`src/rtl/fetch_queue.sv`:
```
// Instruction fetch stage: owns the PC, fetches from a combinational instruction
// memory and queues {pc, instr} pairs for decode behind a valid/ready handshake.
module fetch_queue #(
  parameter int unsigned           ADDR_WIDTH = 32,
  parameter int unsigned           DATA_WIDTH = 32,
  parameter logic [ADDR_WIDTH-1:0] RESET_PC   = '0,
  parameter int unsigned           DEPTH      = 2
) (
  input  logic                    clk,
  input  logic                    rst_n,
  output logic [ADDR_WIDTH-1:0]   instr_addr,
  input  logic [DATA_WIDTH-1:0]   instr,
  input  logic                    redirect_valid,
  input  logic [ADDR_WIDTH-1:0]   redirect_pc,
  output logic                    out_valid,
  input  logic                    out_ready,
  output logic [DATA_WIDTH-1:0]   out_instr,
  output logic [ADDR_WIDTH-1:0]   out_pc,
  output logic [$clog2(DEPTH):0]  count
);

  localparam int unsigned PTR_W = $clog2(DEPTH);
  localparam int unsigned CNT_W = PTR_W + 1;
  localparam logic [CNT_W-1:0] FULL = CNT_W'(DEPTH);

  typedef enum logic {
    BOOT = 1'b0,
    RUN  = 1'b1
  } state_t;

  state_t                 state_q,    state_d;
  logic [ADDR_WIDTH-1:0]  fetch_pc_q, fetch_pc_d;
  logic [PTR_W-1:0]       wr_ptr_q,   wr_ptr_d;
  logic [PTR_W-1:0]       rd_ptr_q,   rd_ptr_d;
  logic [CNT_W-1:0]       count_q,    count_d;
  logic [ADDR_WIDTH-1:0]  pc_mem_q    [DEPTH];
  logic [ADDR_WIDTH-1:0]  pc_mem_d    [DEPTH];
  logic [DATA_WIDTH-1:0]  instr_mem_q [DEPTH];
  logic [DATA_WIDTH-1:0]  instr_mem_d [DEPTH];

  logic push;
  logic pop;
  logic redirect_lsb_unused;

  assign redirect_lsb_unused = ^redirect_pc[1:0];

  assign instr_addr = fetch_pc_q;
  assign out_valid  = (count_q != '0);
  assign out_instr  = instr_mem_q[rd_ptr_q];
  assign out_pc     = pc_mem_q[rd_ptr_q];
  assign count      = count_q;

  assign pop  = out_valid && out_ready;
  assign push = (state_q == RUN) && !redirect_valid && ((count_q < FULL) || pop);

  always_comb begin
    state_d     = RUN;
    fetch_pc_d  = fetch_pc_q;
    wr_ptr_d    = wr_ptr_q;
    rd_ptr_d    = rd_ptr_q;
    count_d     = count_q;
    pc_mem_d    = pc_mem_q;
    instr_mem_d = instr_mem_q;

    if (redirect_valid) begin
      // Storage is left intact; dropping pointers and count discards the entries.
      fetch_pc_d = {redirect_pc[ADDR_WIDTH-1:2], 2'b00};
      wr_ptr_d   = '0;
      rd_ptr_d   = '0;
      count_d    = '0;
    end else begin
      if (push) begin
        pc_mem_d[wr_ptr_q]    = fetch_pc_q;
        instr_mem_d[wr_ptr_q] = instr;
        wr_ptr_d              = wr_ptr_q + 1'b1;
        fetch_pc_d            = fetch_pc_q + ADDR_WIDTH'(4);
      end
      if (pop) begin
        rd_ptr_d = rd_ptr_q + 1'b1;
      end
      case ({push, pop})
        2'b10:   count_d = count_q + 1'b1;
        2'b01:   count_d = count_q - 1'b1;
        default: count_d = count_q;
      endcase
    end
  end

  always_ff @(posedge clk or negedge rst_n) begin
    if (!rst_n) begin
      state_q     <= BOOT;
      fetch_pc_q  <= RESET_PC;
      wr_ptr_q    <= '0;
      rd_ptr_q    <= '0;
      count_q     <= '0;
      pc_mem_q    <= '{default: '0};
      instr_mem_q <= '{default: '0};
    end else begin
      state_q     <= state_d;
      fetch_pc_q  <= fetch_pc_d;
      wr_ptr_q    <= wr_ptr_d;
      rd_ptr_q    <= rd_ptr_d;
      count_q     <= count_d;
      pc_mem_q    <= pc_mem_d;
      instr_mem_q <= instr_mem_d;
    end
  end

endmodule

```
`config.mk`:
```
export PLATFORM = asap7
export DESIGN_NAME = fetch_queue
export DESIGN_NICKNAME = d
export VERILOG_FILES = /design/src/rtl/fetch_queue.sv
export SDC_FILE = /design/constraint.sdc
export NUM_CORES = 1
export LEC_CHECK = 0
export BUFFER_PORTS_ARGS = -buffer_cell BUFx2_ASAP7_75t_R
export CAP_MARGIN = 0
export CORE_ASPECT_RATIO = 1.75
export CORE_MARGIN = 1
export CORE_UTILIZATION = 58
export CORNER = WC
export DETAILED_ROUTE_END_ITERATION = 7
export MAX_ROUTING_LAYER = M5
export PLACE_DENSITY = 0.89
export SLEW_MARGIN = 15
export SYNTH_ARGS = -nofsm -noshare
export SYNTH_HDL_FRONTEND = slang
export SYNTH_SLANG_ARGS = --single-unit
```
`constraint.sdc`:
```
# times in ps, capacitances in fF
create_clock -name clk -period 885 [get_ports clk]
set_clock_uncertainty 20 [all_clocks]
set_input_delay 177 -clock clk [delete_from_list [all_inputs] [get_ports clk]]
set_output_delay 177 -clock clk [all_outputs]
set_load 3 [all_outputs]
```
==> out/metrics.yaml, run 1 <==
setup_path:
  startpoint_type: "register"
  critical_path.max_stage_delay_ps: 101
  cp_cell_sequence: "BUFx3, NAND2x1, OA21x2, BUFx2"
  r2r_slack_ps: 309
  arrival_ps: 477
  critPathMaxFanout: 50
  crit_type: "register to output pin"
  crit_family: "buffers and inverters"
  path_buf_inv: 2
  worstSetupEndpointType: "output pin"
  crit_required_ps: 688
  slowest_stage: "DFFASRHQNx1"
sta:
  drv_slew: 0
  fin_crit_sh_pct: 76.1
  worst_pin_slew_ps: 255
  period_needed_ps: 674
  fin_hold_ws_ps: 62.8
  fmax_mhz: 1480
  maxSlewHeadroom_pct: 20.4
  final_hold_viol_count: 0
  rsz0062_at_grt: "false"
  setup_ws_ps: 211
  finalSetupTns_ps: 0
  setup_viol: 0
clock_network:
  postCtsHoldBufs: 0
  cts_max_level: 4
  clock-sinks: 159
  clk_pin_slew_ps: 23
  cts-root-buf: "BUFx4"
  clock_latency_ps: 123
  cts_buffer_depth: 2
  postCtsSetupBuffers: 0
  cts_tree: "done"
  ctsResizeCount: 0
  cts-buffers-inserted: 17
logic_synthesis:
  synthCells: 861
  synth_warnings: 1
  syn_avg_cell_area_um2: 0.140
  yosysTopAreaCell: "DFFASRHQNx1"
  syn_area_um2: 121
  netlist_top_cells_area: "DFFASRHQNx1 50%, OA21x2 11%, NAND2x1 7.4%"
  yosysSeqAreaShare_pct: 50.0
  synth_top_area_share_pct: 50.0
  synth-seq-cells: 159
  synth_cell_type_count: 30
placement:
  port_buffers: 160
  hpwl_um: 1840
  routabilityCongestion: 0.582
  placedCellCount: 1274
  dp_slack_ps: 215
  dpl_cell_area_um2: 140
power_and_ir_drop:
  power_leakage_nw: 1260
  p_per_area_nw_per_um2: 3840
  ir_drop_v: 0.00260
  finalPower_mw: 0.557
final_layout:
  multiInputGateArea_um2: 50.7
  design_area_um2: 145
  drive_above_1_share_pct: 30.5
  post-route-util_pct: 70.8
  nets: 1221
  areaGrowthSynthToFinish_pct: 20.5
  num-fill-cells: 1061
  seq_area_um2: 60.3
  n_antenna_cell: 0
  instances_no_fill: 1306
floorplanning:
  die_width_um: 12.9
  boundaryPins: 167
  die_area_um2: 272
  core_um2: 205
  start_util_pct: 58.7
  fp.dieH_um: 21.1
  num_rows: 70
detailed_routing:
  wl_per_cell_um: 1.97
  antenna_left: 0
  routed_wl_um: 2570
  first_iter_violations: 156
  vias: 9016
  viasPerCell: 6.90
  first_pass_iters: 4
  drcViolationCount: 0
global_routing:
  gr-total-overflow: 0
  grt_pass1_vias: 8317
  grt_usage_pct: 15.1
  grt_pass1_wl_um: 4080
  grt_max_degree: 91
job:
  maxCapViolations: 0
status:
  status: "finished clean"
worst_hold_path:
  hp-class: "input pin to asynchronous set/reset pin"
==> power by group <==
group	leakage (nW)	internal [mW]	switching, mW	total (mW)
Combinational	771	0.0892	0.0960	0.186
Sequential	387	0.203	0.0239	0.227
Clock	98.3	0.0819	0.0622	0.144
==> per-layer routing <==
| metal | global-route usage [%] | vias to the layer above | wire length (um) |
|---|---|---|---|
| M6 | - | 0 | 0 |
| M2 | 25.0 | 4944 | 787 |
| M5 | 3.43 | 0 | 102 |
| M4 | 2.30 | 102 | 273 |
| M7 | - | - | 0 |
| M1 | - | 3291 | - |
| M3 | 25.8 | 679 | 1410 |
==> final timing paths <==
path	startpoint	to	depth (start not counted)
min in group clk	instr[6]	instr_mem_q[38]	2
setup reg to reg	count[1]	pc_mem_q[13]	5
max in group asynchronous	rst_n	pc_mem_q[6]	2
hold / removal	rst_n	instr_mem_q[55]	1
setup / recovery	rd_ptr_q	out_instr[2]	4
hold reg to reg	instr_mem_q[18]	instr_mem_q[18]	2
==> worst reg2reg max path: stages, from the launching register on <==
cell,delay [ps]
DFFASRHQNx1,120
NOR2x1,47
NOR3x1,52
BUFx3,101
AND2x2,135
OA21x2,69
==> cell usage in the layout (no fill, tap or decap) <==
master,n
INVx2,1
BUFx3,4
AOI211x1,2
OA21x2,130
OAI22x1,1
OR5x1,3
AND4x1,5
NOR2x1,42
AO32x1,11
AND3x1,37
BUFx2,170
BUFx4,1
AOI221x1,1
BUFx5,2
INVx4,5
TIELOx1,4
XNOR2x2,1
OR3x1,44
INVx3,1
AND2x2,5
BUFx8,2
AO21x2,1
OR4x1,15
BUFx10,18
OR2x2,7
TIEHIx1,160
AO22x1,4
AO21x1,96
AOI21x1,1
AO221x1,8
OAI21x1,5
DFFASRHQNx1,159
INVx5,1
INVx1,104
NAND2x1,102
OA211x2,3
BUFx6f,4
NOR3x1,6
==> sequential cells by signal, indices dropped and copies added (netlist names) <==
name and cells:
wr_ptr_q 1, count 2, pc_mem_q 60, state_q 1, rd_ptr_q 1, instr_mem_q 64, instr_addr 30
==> synthesized netlist by cell type <==
library cell  count
BUFx2            63
AO32x1           11
AOI21x1           1
NAND2x1         102
TIEHIx1           1
OR2x2             7
DFFASRHQNx1     159
NOR3x1            6
AO21x1           96
AO22x1            4
INVx1           105
OAI22x1           1
XNOR2x2           1
TIELOx1           1
OA21x2          130
OR5x1             3
OAI21x1           5
OA211x2           3
AOI211x1          2
AO21x2            1
NOR2x1           42
BUFx3             1
BUFx6f            1
AOI221x1          1
AND4x1            5
OR3x1            44
AND2x2            5
AO221x1           8
AND3x1           37
OR4x1            15
==> cell families after synthesis <==
kind of cell	count (synthesis)	synth area share (%)
AOI/OAI and AO/OA	263	22.0
other	2	0.0726
DFF	159	50.0
buffers and inverters	170	7.82
and+or+nand+nor	266	20.0
xor gates and xnor gates	1	0.133
==> cell type report <==
cell class | count | area share (%)
clock inverter | 7 | 0.422
tap | 140 | 2.81
sequential | 159 | 41.5
multi-input combinational | 530 | 35.0
tie | 164 | 4.94
clock buffer | 25 | 3.04
timing repair buffer | 176 | 9.14
inverter | 105 | 3.17
Power figures use the tool's default switching activity.
==> run 2: changes to the inputs <==
--- a/config.mk
+++ b/config.mk
@@ -9,11 +9,11 @@
 export CAP_MARGIN = 0
 export CORE_ASPECT_RATIO = 1.75
 export CORE_MARGIN = 1
-export CORE_UTILIZATION = 58
+export CORE_UTILIZATION = 57
 export CORNER = WC
 export DETAILED_ROUTE_END_ITERATION = 7
 export MAX_ROUTING_LAYER = M5
-export PLACE_DENSITY = 0.89
+export PLACE_DENSITY = 0.88
 export SLEW_MARGIN = 15
 export SYNTH_ARGS = -nofsm -noshare
 export SYNTH_HDL_FRONTEND = slang
==> constraint.sdc (replaced) <==
# times in ps, capacitances in fF
create_clock -name clk -period 630 [get_ports clk]
set_clock_uncertainty 20 [all_clocks]
set_input_delay 126 -clock clk [delete_from_list [all_inputs] [get_ports clk]]
set_output_delay 126 -clock clk [all_outputs]
set_load 3 [all_outputs]
==> run 2 against run 1 <==
  * First-iteration DRC count increased by 16%
  * Global-route usage is 0.24 points lower
  * Cell area grew 0.74%
  * Register-to-register slack got worse by 230 ps
  * Combinational power grew 40%
  * Largest power group unchanged
  * Highest routed layer unchanged
==> out/metrics.yaml, run 2 (synthesis gave the netlist of run 1 again) <==
placement:
  routabilityCongestion: 0.579  # -0.48%
  hpwl_um: 1850  # +0.54%
  port_buffers: 160  # unchanged
  dp_slack_ps: 80.6  # -134 ps
  dpl_cell_area_um2: 140  # +0.23%
setup_path:
  worst_r2r_path_depth: 5  # unchanged
  r2r_slack_ps: 77  # -232 ps
  startpoint_type: "register"
  worstSetupEndpointType: "output pin"
  crit_end: "out_pc[25]"
  arrival_ps: 448  # -28 ps
  worstReg2RegStart: "instr_addr[3]"
  r2r_end: "instr_addr[25]"
  crit_required_ps: 484  # -204 ps
  crit_type: "register to output pin"
  setup.worst_path.start: "rd_ptr_q"
  critPathMaxFanout: 28  # -44%
final_layout:
  nets: 1227  # +0.49%
  n_antenna_cell: 0  # unchanged
  areaGrowthSynthToFinish_pct: 21.4
  mostFrequentLayoutCells: "171 x BUFx2, 160 x TIEHIx1, 159 x DFFASRHQNx1, 130 x OA21x2, 104 x INVx1"
  largest_reg_flops: 64  # unchanged
  drive_above_1_share_pct: 30.9  # +0.36 points
  design_area_um2: 146  # +0.74%
  regMostFlops: "instr_mem_q"
  final_common_cell: "BUFx2"
clock_network:
  cts_max_level: 4  # unchanged
  cts-buffers-inserted: 17  # unchanged
  cts_tree: "done"
  cts_buffer_depth: 2  # unchanged
  cts-root-buf: "BUFx4"
  clock_latency_ps: 124  # about the same
  clk_pin_slew_ps: 25  # +2 ps
  clock-sinks: 159  # unchanged
global_routing:
  gr-total-overflow: 0  # unchanged
  grt_pass1_wl_um: 4070  # -0.27%
  grt_usage_pct: 14.9  # -0.24 points
  grt_max_degree: 73  # -20%
  grt_pass1_vias: 8324  # +0.084%
detailed_routing:
  antenna_left: 0  # unchanged
  wl_m2_um: 772  # -1.9%
  routed_wl_um: 2560  # -0.31%
  vias: 8810  # -2.3%
  first_iter_violations: 181  # +16%
  drcViolationCount: 0  # unchanged
  first_pass_iters: 4  # unchanged
  viasPerCell: 6.71  # -2.7%
  wl_per_cell_um: 1.95  # -0.77%
  m3_wirelength_um: 1410  # +0.21%
  dr_wl_m4_um: 279  # +2.2%
floorplanning:
  core_um2: 207  # +0.99%
  num_rows: 70  # unchanged
  start_util_pct: 58.2  # -0.58 points
  die_width_um: 13.0  # +0.74%
  fp.dieH_um: 21.2  # +0.79%
  boundaryPins: 167  # unchanged
  die_area_um2: 276  # +1.5%
job:
  maxCapViolations: 0  # unchanged
sta:
  fin_crit_sh_pct: 94.3
  finalSetupTns_ps: 0  # unchanged
  period_needed_ps: 594
  setup_ws_ps: 35.7  # -176 ps
  drv_slew: 0  # unchanged
  final_hold_viol_count: 0  # unchanged
  worst_pin_slew_ps: 236  # -19.0 ps
  fin_hold_ws_ps: 13.2  # -49.6 ps
  fmax_mhz: 1680
  maxSlewHeadroom_pct: 26.4  # +5.9 points
  setup_viol: 0  # unchanged
  rsz0062_at_grt: "false"
power_and_ir_drop:
  p_per_area_nw_per_um2: 5400  # +41%
  finalPower_mw: 0.790  # +42%
  ir_drop_v: 0.00358  # +38%
  power_leakage_nw: 1270  # +1.4%
worst_hold_path:
  hp-class: "input pin to asynchronous set/reset pin"
status:
  status: "finished clean"
## run 2: cell count changes in the layout (fill, tap and decap cells not counted), moves of 2 or more
cell / previous run / this run
BUFx5: 2 / 0
BUFx6f: 4 / 8
INVx4: 5 / 3
INVx5: 1 / 4
## run 2: layout make-up
type	count	area, um2
clock buffers	23	4.40
clock inverters	9	1.06
well taps	140	4.08
fillers	1096	60.9
tie cells	164	7.17
inverters	105	4.61
repair buffers	182	13.9
multi-input cells	530	50.7
flip-flops and latches	159	60.3
## run 2: stage by stage
step / utilization, % / instances
2_1_floorplan: - / 1023
3_3_place_gp: 67.8 / 1277
3_5_place_dp: 67.8 / 1277
4_1_cts: 70.5 / 1309
5_1_grt: 70.6 / 1312
6_report: 70.6 / 1312
## run 2: what timing repair did
action | in CTS | in global routing
gates resized for setup | 1 | 0
hold buffers | 0 | 1
endpoints found under the setup margin | 21 | 38
setup buffers | 0 | 2
hold endpoints to repair | 0 | 20
## run 2: how the worst min path moves through the flow
| stage | from | endpoint | slack (ps) |
|---|---|---|---|
| 2_1_floorplan | instr_addr[7] | instr_addr[7] | 74 |
| 3_3_place_gp | instr_mem_q[17] | instr_mem_q[17] | 81 |
| 3_5_place_dp | instr_mem_q[10] | instr_mem_q[10] | 82 |
| 4_1_cts | rst_n | pc_mem_q[39] | 0.3 |
| 5_1_grt | instr[31] | instr_mem_q[63] | 5 |
| 6_report | rst_n | pc_mem_q[39] | 13 |
## run 2: where the power goes
| group | switching (mW) | total (mW) | internal, mW |
|---|---|---|---|
| combinational | 0.134 | 0.261 | 0.126 |
| sequential | 0.0338 | 0.319 | 0.284 |
| clock | 0.0913 | 0.210 | 0.119 |
| total | 0.259 | 0.790 | 0.529 |
## run 2: critical path, stage by stage (launching register included)
cell and delay, ps:
DFFASRHQNx1 94, BUFx6f 41, BUFx3 64, NAND2x1 40
OA21x2 38, BUFx2 36
## run 2: per-layer routing
metal  part of all wire (%)  global-route usage, %
M2                       30                   23.7
M3                       55                   25.4
M4                       11                   2.73
M5                      3.9                   3.68
M6                        0                      -
M7                        0                      -
==> run 3: changes to the inputs <==
--- a/config.mk
+++ b/config.mk
@@ -7,7 +7,7 @@
 export LEC_CHECK = 0
 export BUFFER_PORTS_ARGS = -buffer_cell BUFx2_ASAP7_75t_R
 export CAP_MARGIN = 0
-export CORE_ASPECT_RATIO = 1.75
+export CORE_ASPECT_RATIO = 1.4
 export CORE_MARGIN = 1
 export CORE_UTILIZATION = 57
 export CORNER = WC
==> run 3 against run 2 <==
  * Final cell count fell by 1.3%
  * Cell area fell by 0.59%
  * Routed wire length fell by 2.0%
  * Sequential cell count did not move
  * Combinational power barely moved
  * Clock-buffer cell count rose by 3
  * Global-route usage fell by 0.19 points
==> out/metrics.yaml, run 3 (synthesis gave the netlist of run 1 again) <==
floorplanning:
  fp.dieH_um: 19.2  # -9.6%
  num_rows: 63  # -10%
  boundaryPins: 167  # unchanged
  start_util_pct: 57.8  # -0.37 points
  core_um2: 209  # +0.64%
  die_width_um: 14.3  # +10%
  die_area_um2: 274  # -0.52%
final_layout:
  nets: 1224  # -0.24%
  areaGrowthSynthToFinish_pct: 20.6
  multiInputGateArea_um2: 50.7  # unchanged
  drive_above_1_share_pct: 30.7  # -0.18 points
  regMostFlops: "instr_mem_q"
  seq_area_um2: 60.3  # unchanged
  final_common_cell: "BUFx2"
  mostFrequentLayoutCells: "169 x BUFx2, 160 x TIEHIx1, 159 x DFFASRHQNx1, 130 x OA21x2, 104 x INVx1"
  design_area_um2: 145  # -0.59%
  num-fill-cells: 1075  # -1.9%
  n_antenna_cell: 0  # unchanged
  largest_reg_flops: 64  # unchanged
sta:
  final_hold_viol_count: 0  # unchanged
  fin_crit_sh_pct: 96.5  # +2.2 points
  maxSlewHeadroom_pct: 32.0  # +5.7 points
  rsz0062_at_grt: "false"
  finalSetupTns_ps: 0  # unchanged
  fmax_mhz: 1640  # -2.3%
  worst_pin_slew_ps: 217  # -18.2 ps
  period_needed_ps: 608  # +13.8 ps
  setup_viol: 0  # unchanged
  drv_slew: 0  # unchanged
global_routing:
  grt_pass1_wl_um: 4030  # -1.2%
  grt_use_m3_pct: 24.3  # -1.1 points
  top_usage_layer: "M2"
  grt_usage_pct: 14.7  # -0.19 points
  m4_usage_pct: 2.70  # -0.028 points
  use_m2_pct: 24.7  # +0.99 points
  gr-total-overflow: 0  # unchanged
  grt_pass1_vias: 8291  # -0.40%
  grt_max_degree: 84  # +15%
placement:
  hpwl_um: 1790  # -3.7%
  dpl_cell_area_um2: 140  # -0.32%
  routabilityCongestion: 0.616  # +6.4%
  port_buffers: 160  # unchanged
detailed_routing:
  antenna_left: 0  # unchanged
  wl_per_cell_um: 1.94  # -0.67%
  vias: 8861  # +0.58%
  routed_wl_um: 2510  # -2.0%
  viasPerCell: 6.84  # +1.9%
  drcViolationCount: 0  # unchanged
  first_pass_iters: 4  # unchanged
  first_iter_violations: 188  # +3.9%
clock_network:
  postCtsHoldBufs: 0  # unchanged
  clock-sinks: 159  # unchanged
  ctsResizeCount: 0  # -1
  cts-buffers-inserted: 17  # unchanged
  clock_latency_ps: 125  # about the same
  postCtsSetupBuffers: 0  # unchanged
  cts_max_level: 4  # unchanged
  clk_pin_slew_ps: 24  # about the same
  cts-root-buf: "BUFx4"
  cts_buffer_depth: 2  # unchanged
  cts_tree: "done"
power_and_ir_drop:
  ir_drop_v: 0.00265  # -26%
  finalPower_mw: 0.793  # +0.33%
  power_leakage_nw: 1270  # -0.30%
  p_per_area_nw_per_um2: 5450  # +0.93%
job:
  maxCapViolations: 0  # unchanged
setup_path:
  crit_type: "register to output pin"
  arrival_ps: 462  # +14 ps
  critPathMaxFanout: 40  # +43%
  crit_required_ps: 484  # about the same
  worstSetupEndpointType: "output pin"
  startpoint_type: "register"
status:
  status: "finished clean"
worst_hold_path:
  hp-class: "input pin to asynchronous set/reset pin"
==> run 3: changes by cell type in the layout (fill, tap and decap cells not counted) <==
cell          before  now
INVx5              4    0
BUFx6f             8    5
BUFx10            19   21
BUFx2            171  169
BUFx3              4    6
BUFx5              0    1
CKINVDCx5p33       1    0
INVx3              1    2
INVx4              3    4
==> run 3: cell type report <==
type                    count  area share, %
flip-flops and latches    159           41.5
multi-input cells         530           34.9
repair buffers            179           9.32
tie cells                 164           4.93
clock buffers              26           3.36
inverters                 105           3.17
well taps                 126           2.53
clock inverters             6          0.341
==> run 3: where the power goes <==
group,total (mW),leakage (nW),internal [mW],switching (mW)
Combinational,0.260,776,0.126,0.134
Sequential,0.318,387,0.284,0.0330
Clock,0.215,107,0.127,0.0870
==> run 3: metrics by stage <==
stage	util [%]	setup slack (ps)	std cells	hold slack (ps)
final	69.7	21.9	1295	6.29
after global routing	69.7	8.42	1295	4.26
after CTS	69.7	25.5	1295	9.71
after detailed placement	67.1	96.3	1263	81.6
after global placement	67.1	104	1263	81.4
after floorplan	-	126	1023	74.3
==> run 3: critical path, stage by stage, from the launching register on <==
cell	delay, ps
DFFASRHQNx1	106
BUFx3	86
NAND2x1	49
OA21x2	41
BUFx2	36
==> run 3: worst paths after layout <==
path | startpoint | slack [ps] | depth (start not counted) | endpoint
setup / recovery | rd_ptr_q | 22 | 4 | out_pc[13]
hold / removal | rst_n | 6 | 1 | instr_mem_q[48]
setup reg to reg | instr_addr[12] | 96 | 5 | instr_addr[28]
hold reg to reg | instr_addr[7] | 82 | 1 | instr_addr[7]
max in group asynchronous | rst_n | 406 | 2 | instr_mem_q[36]
min in group clk | instr[22] | 12 | 2 | instr_mem_q[54]
==> run 3: per-layer routing <==
metal  routed length [um]  up-vias
M1                      -     3297
M2                    806     4778
M3                   1340      681
M4                    283      105
M5                     87        0
M6                      0        0
M7                      0        -
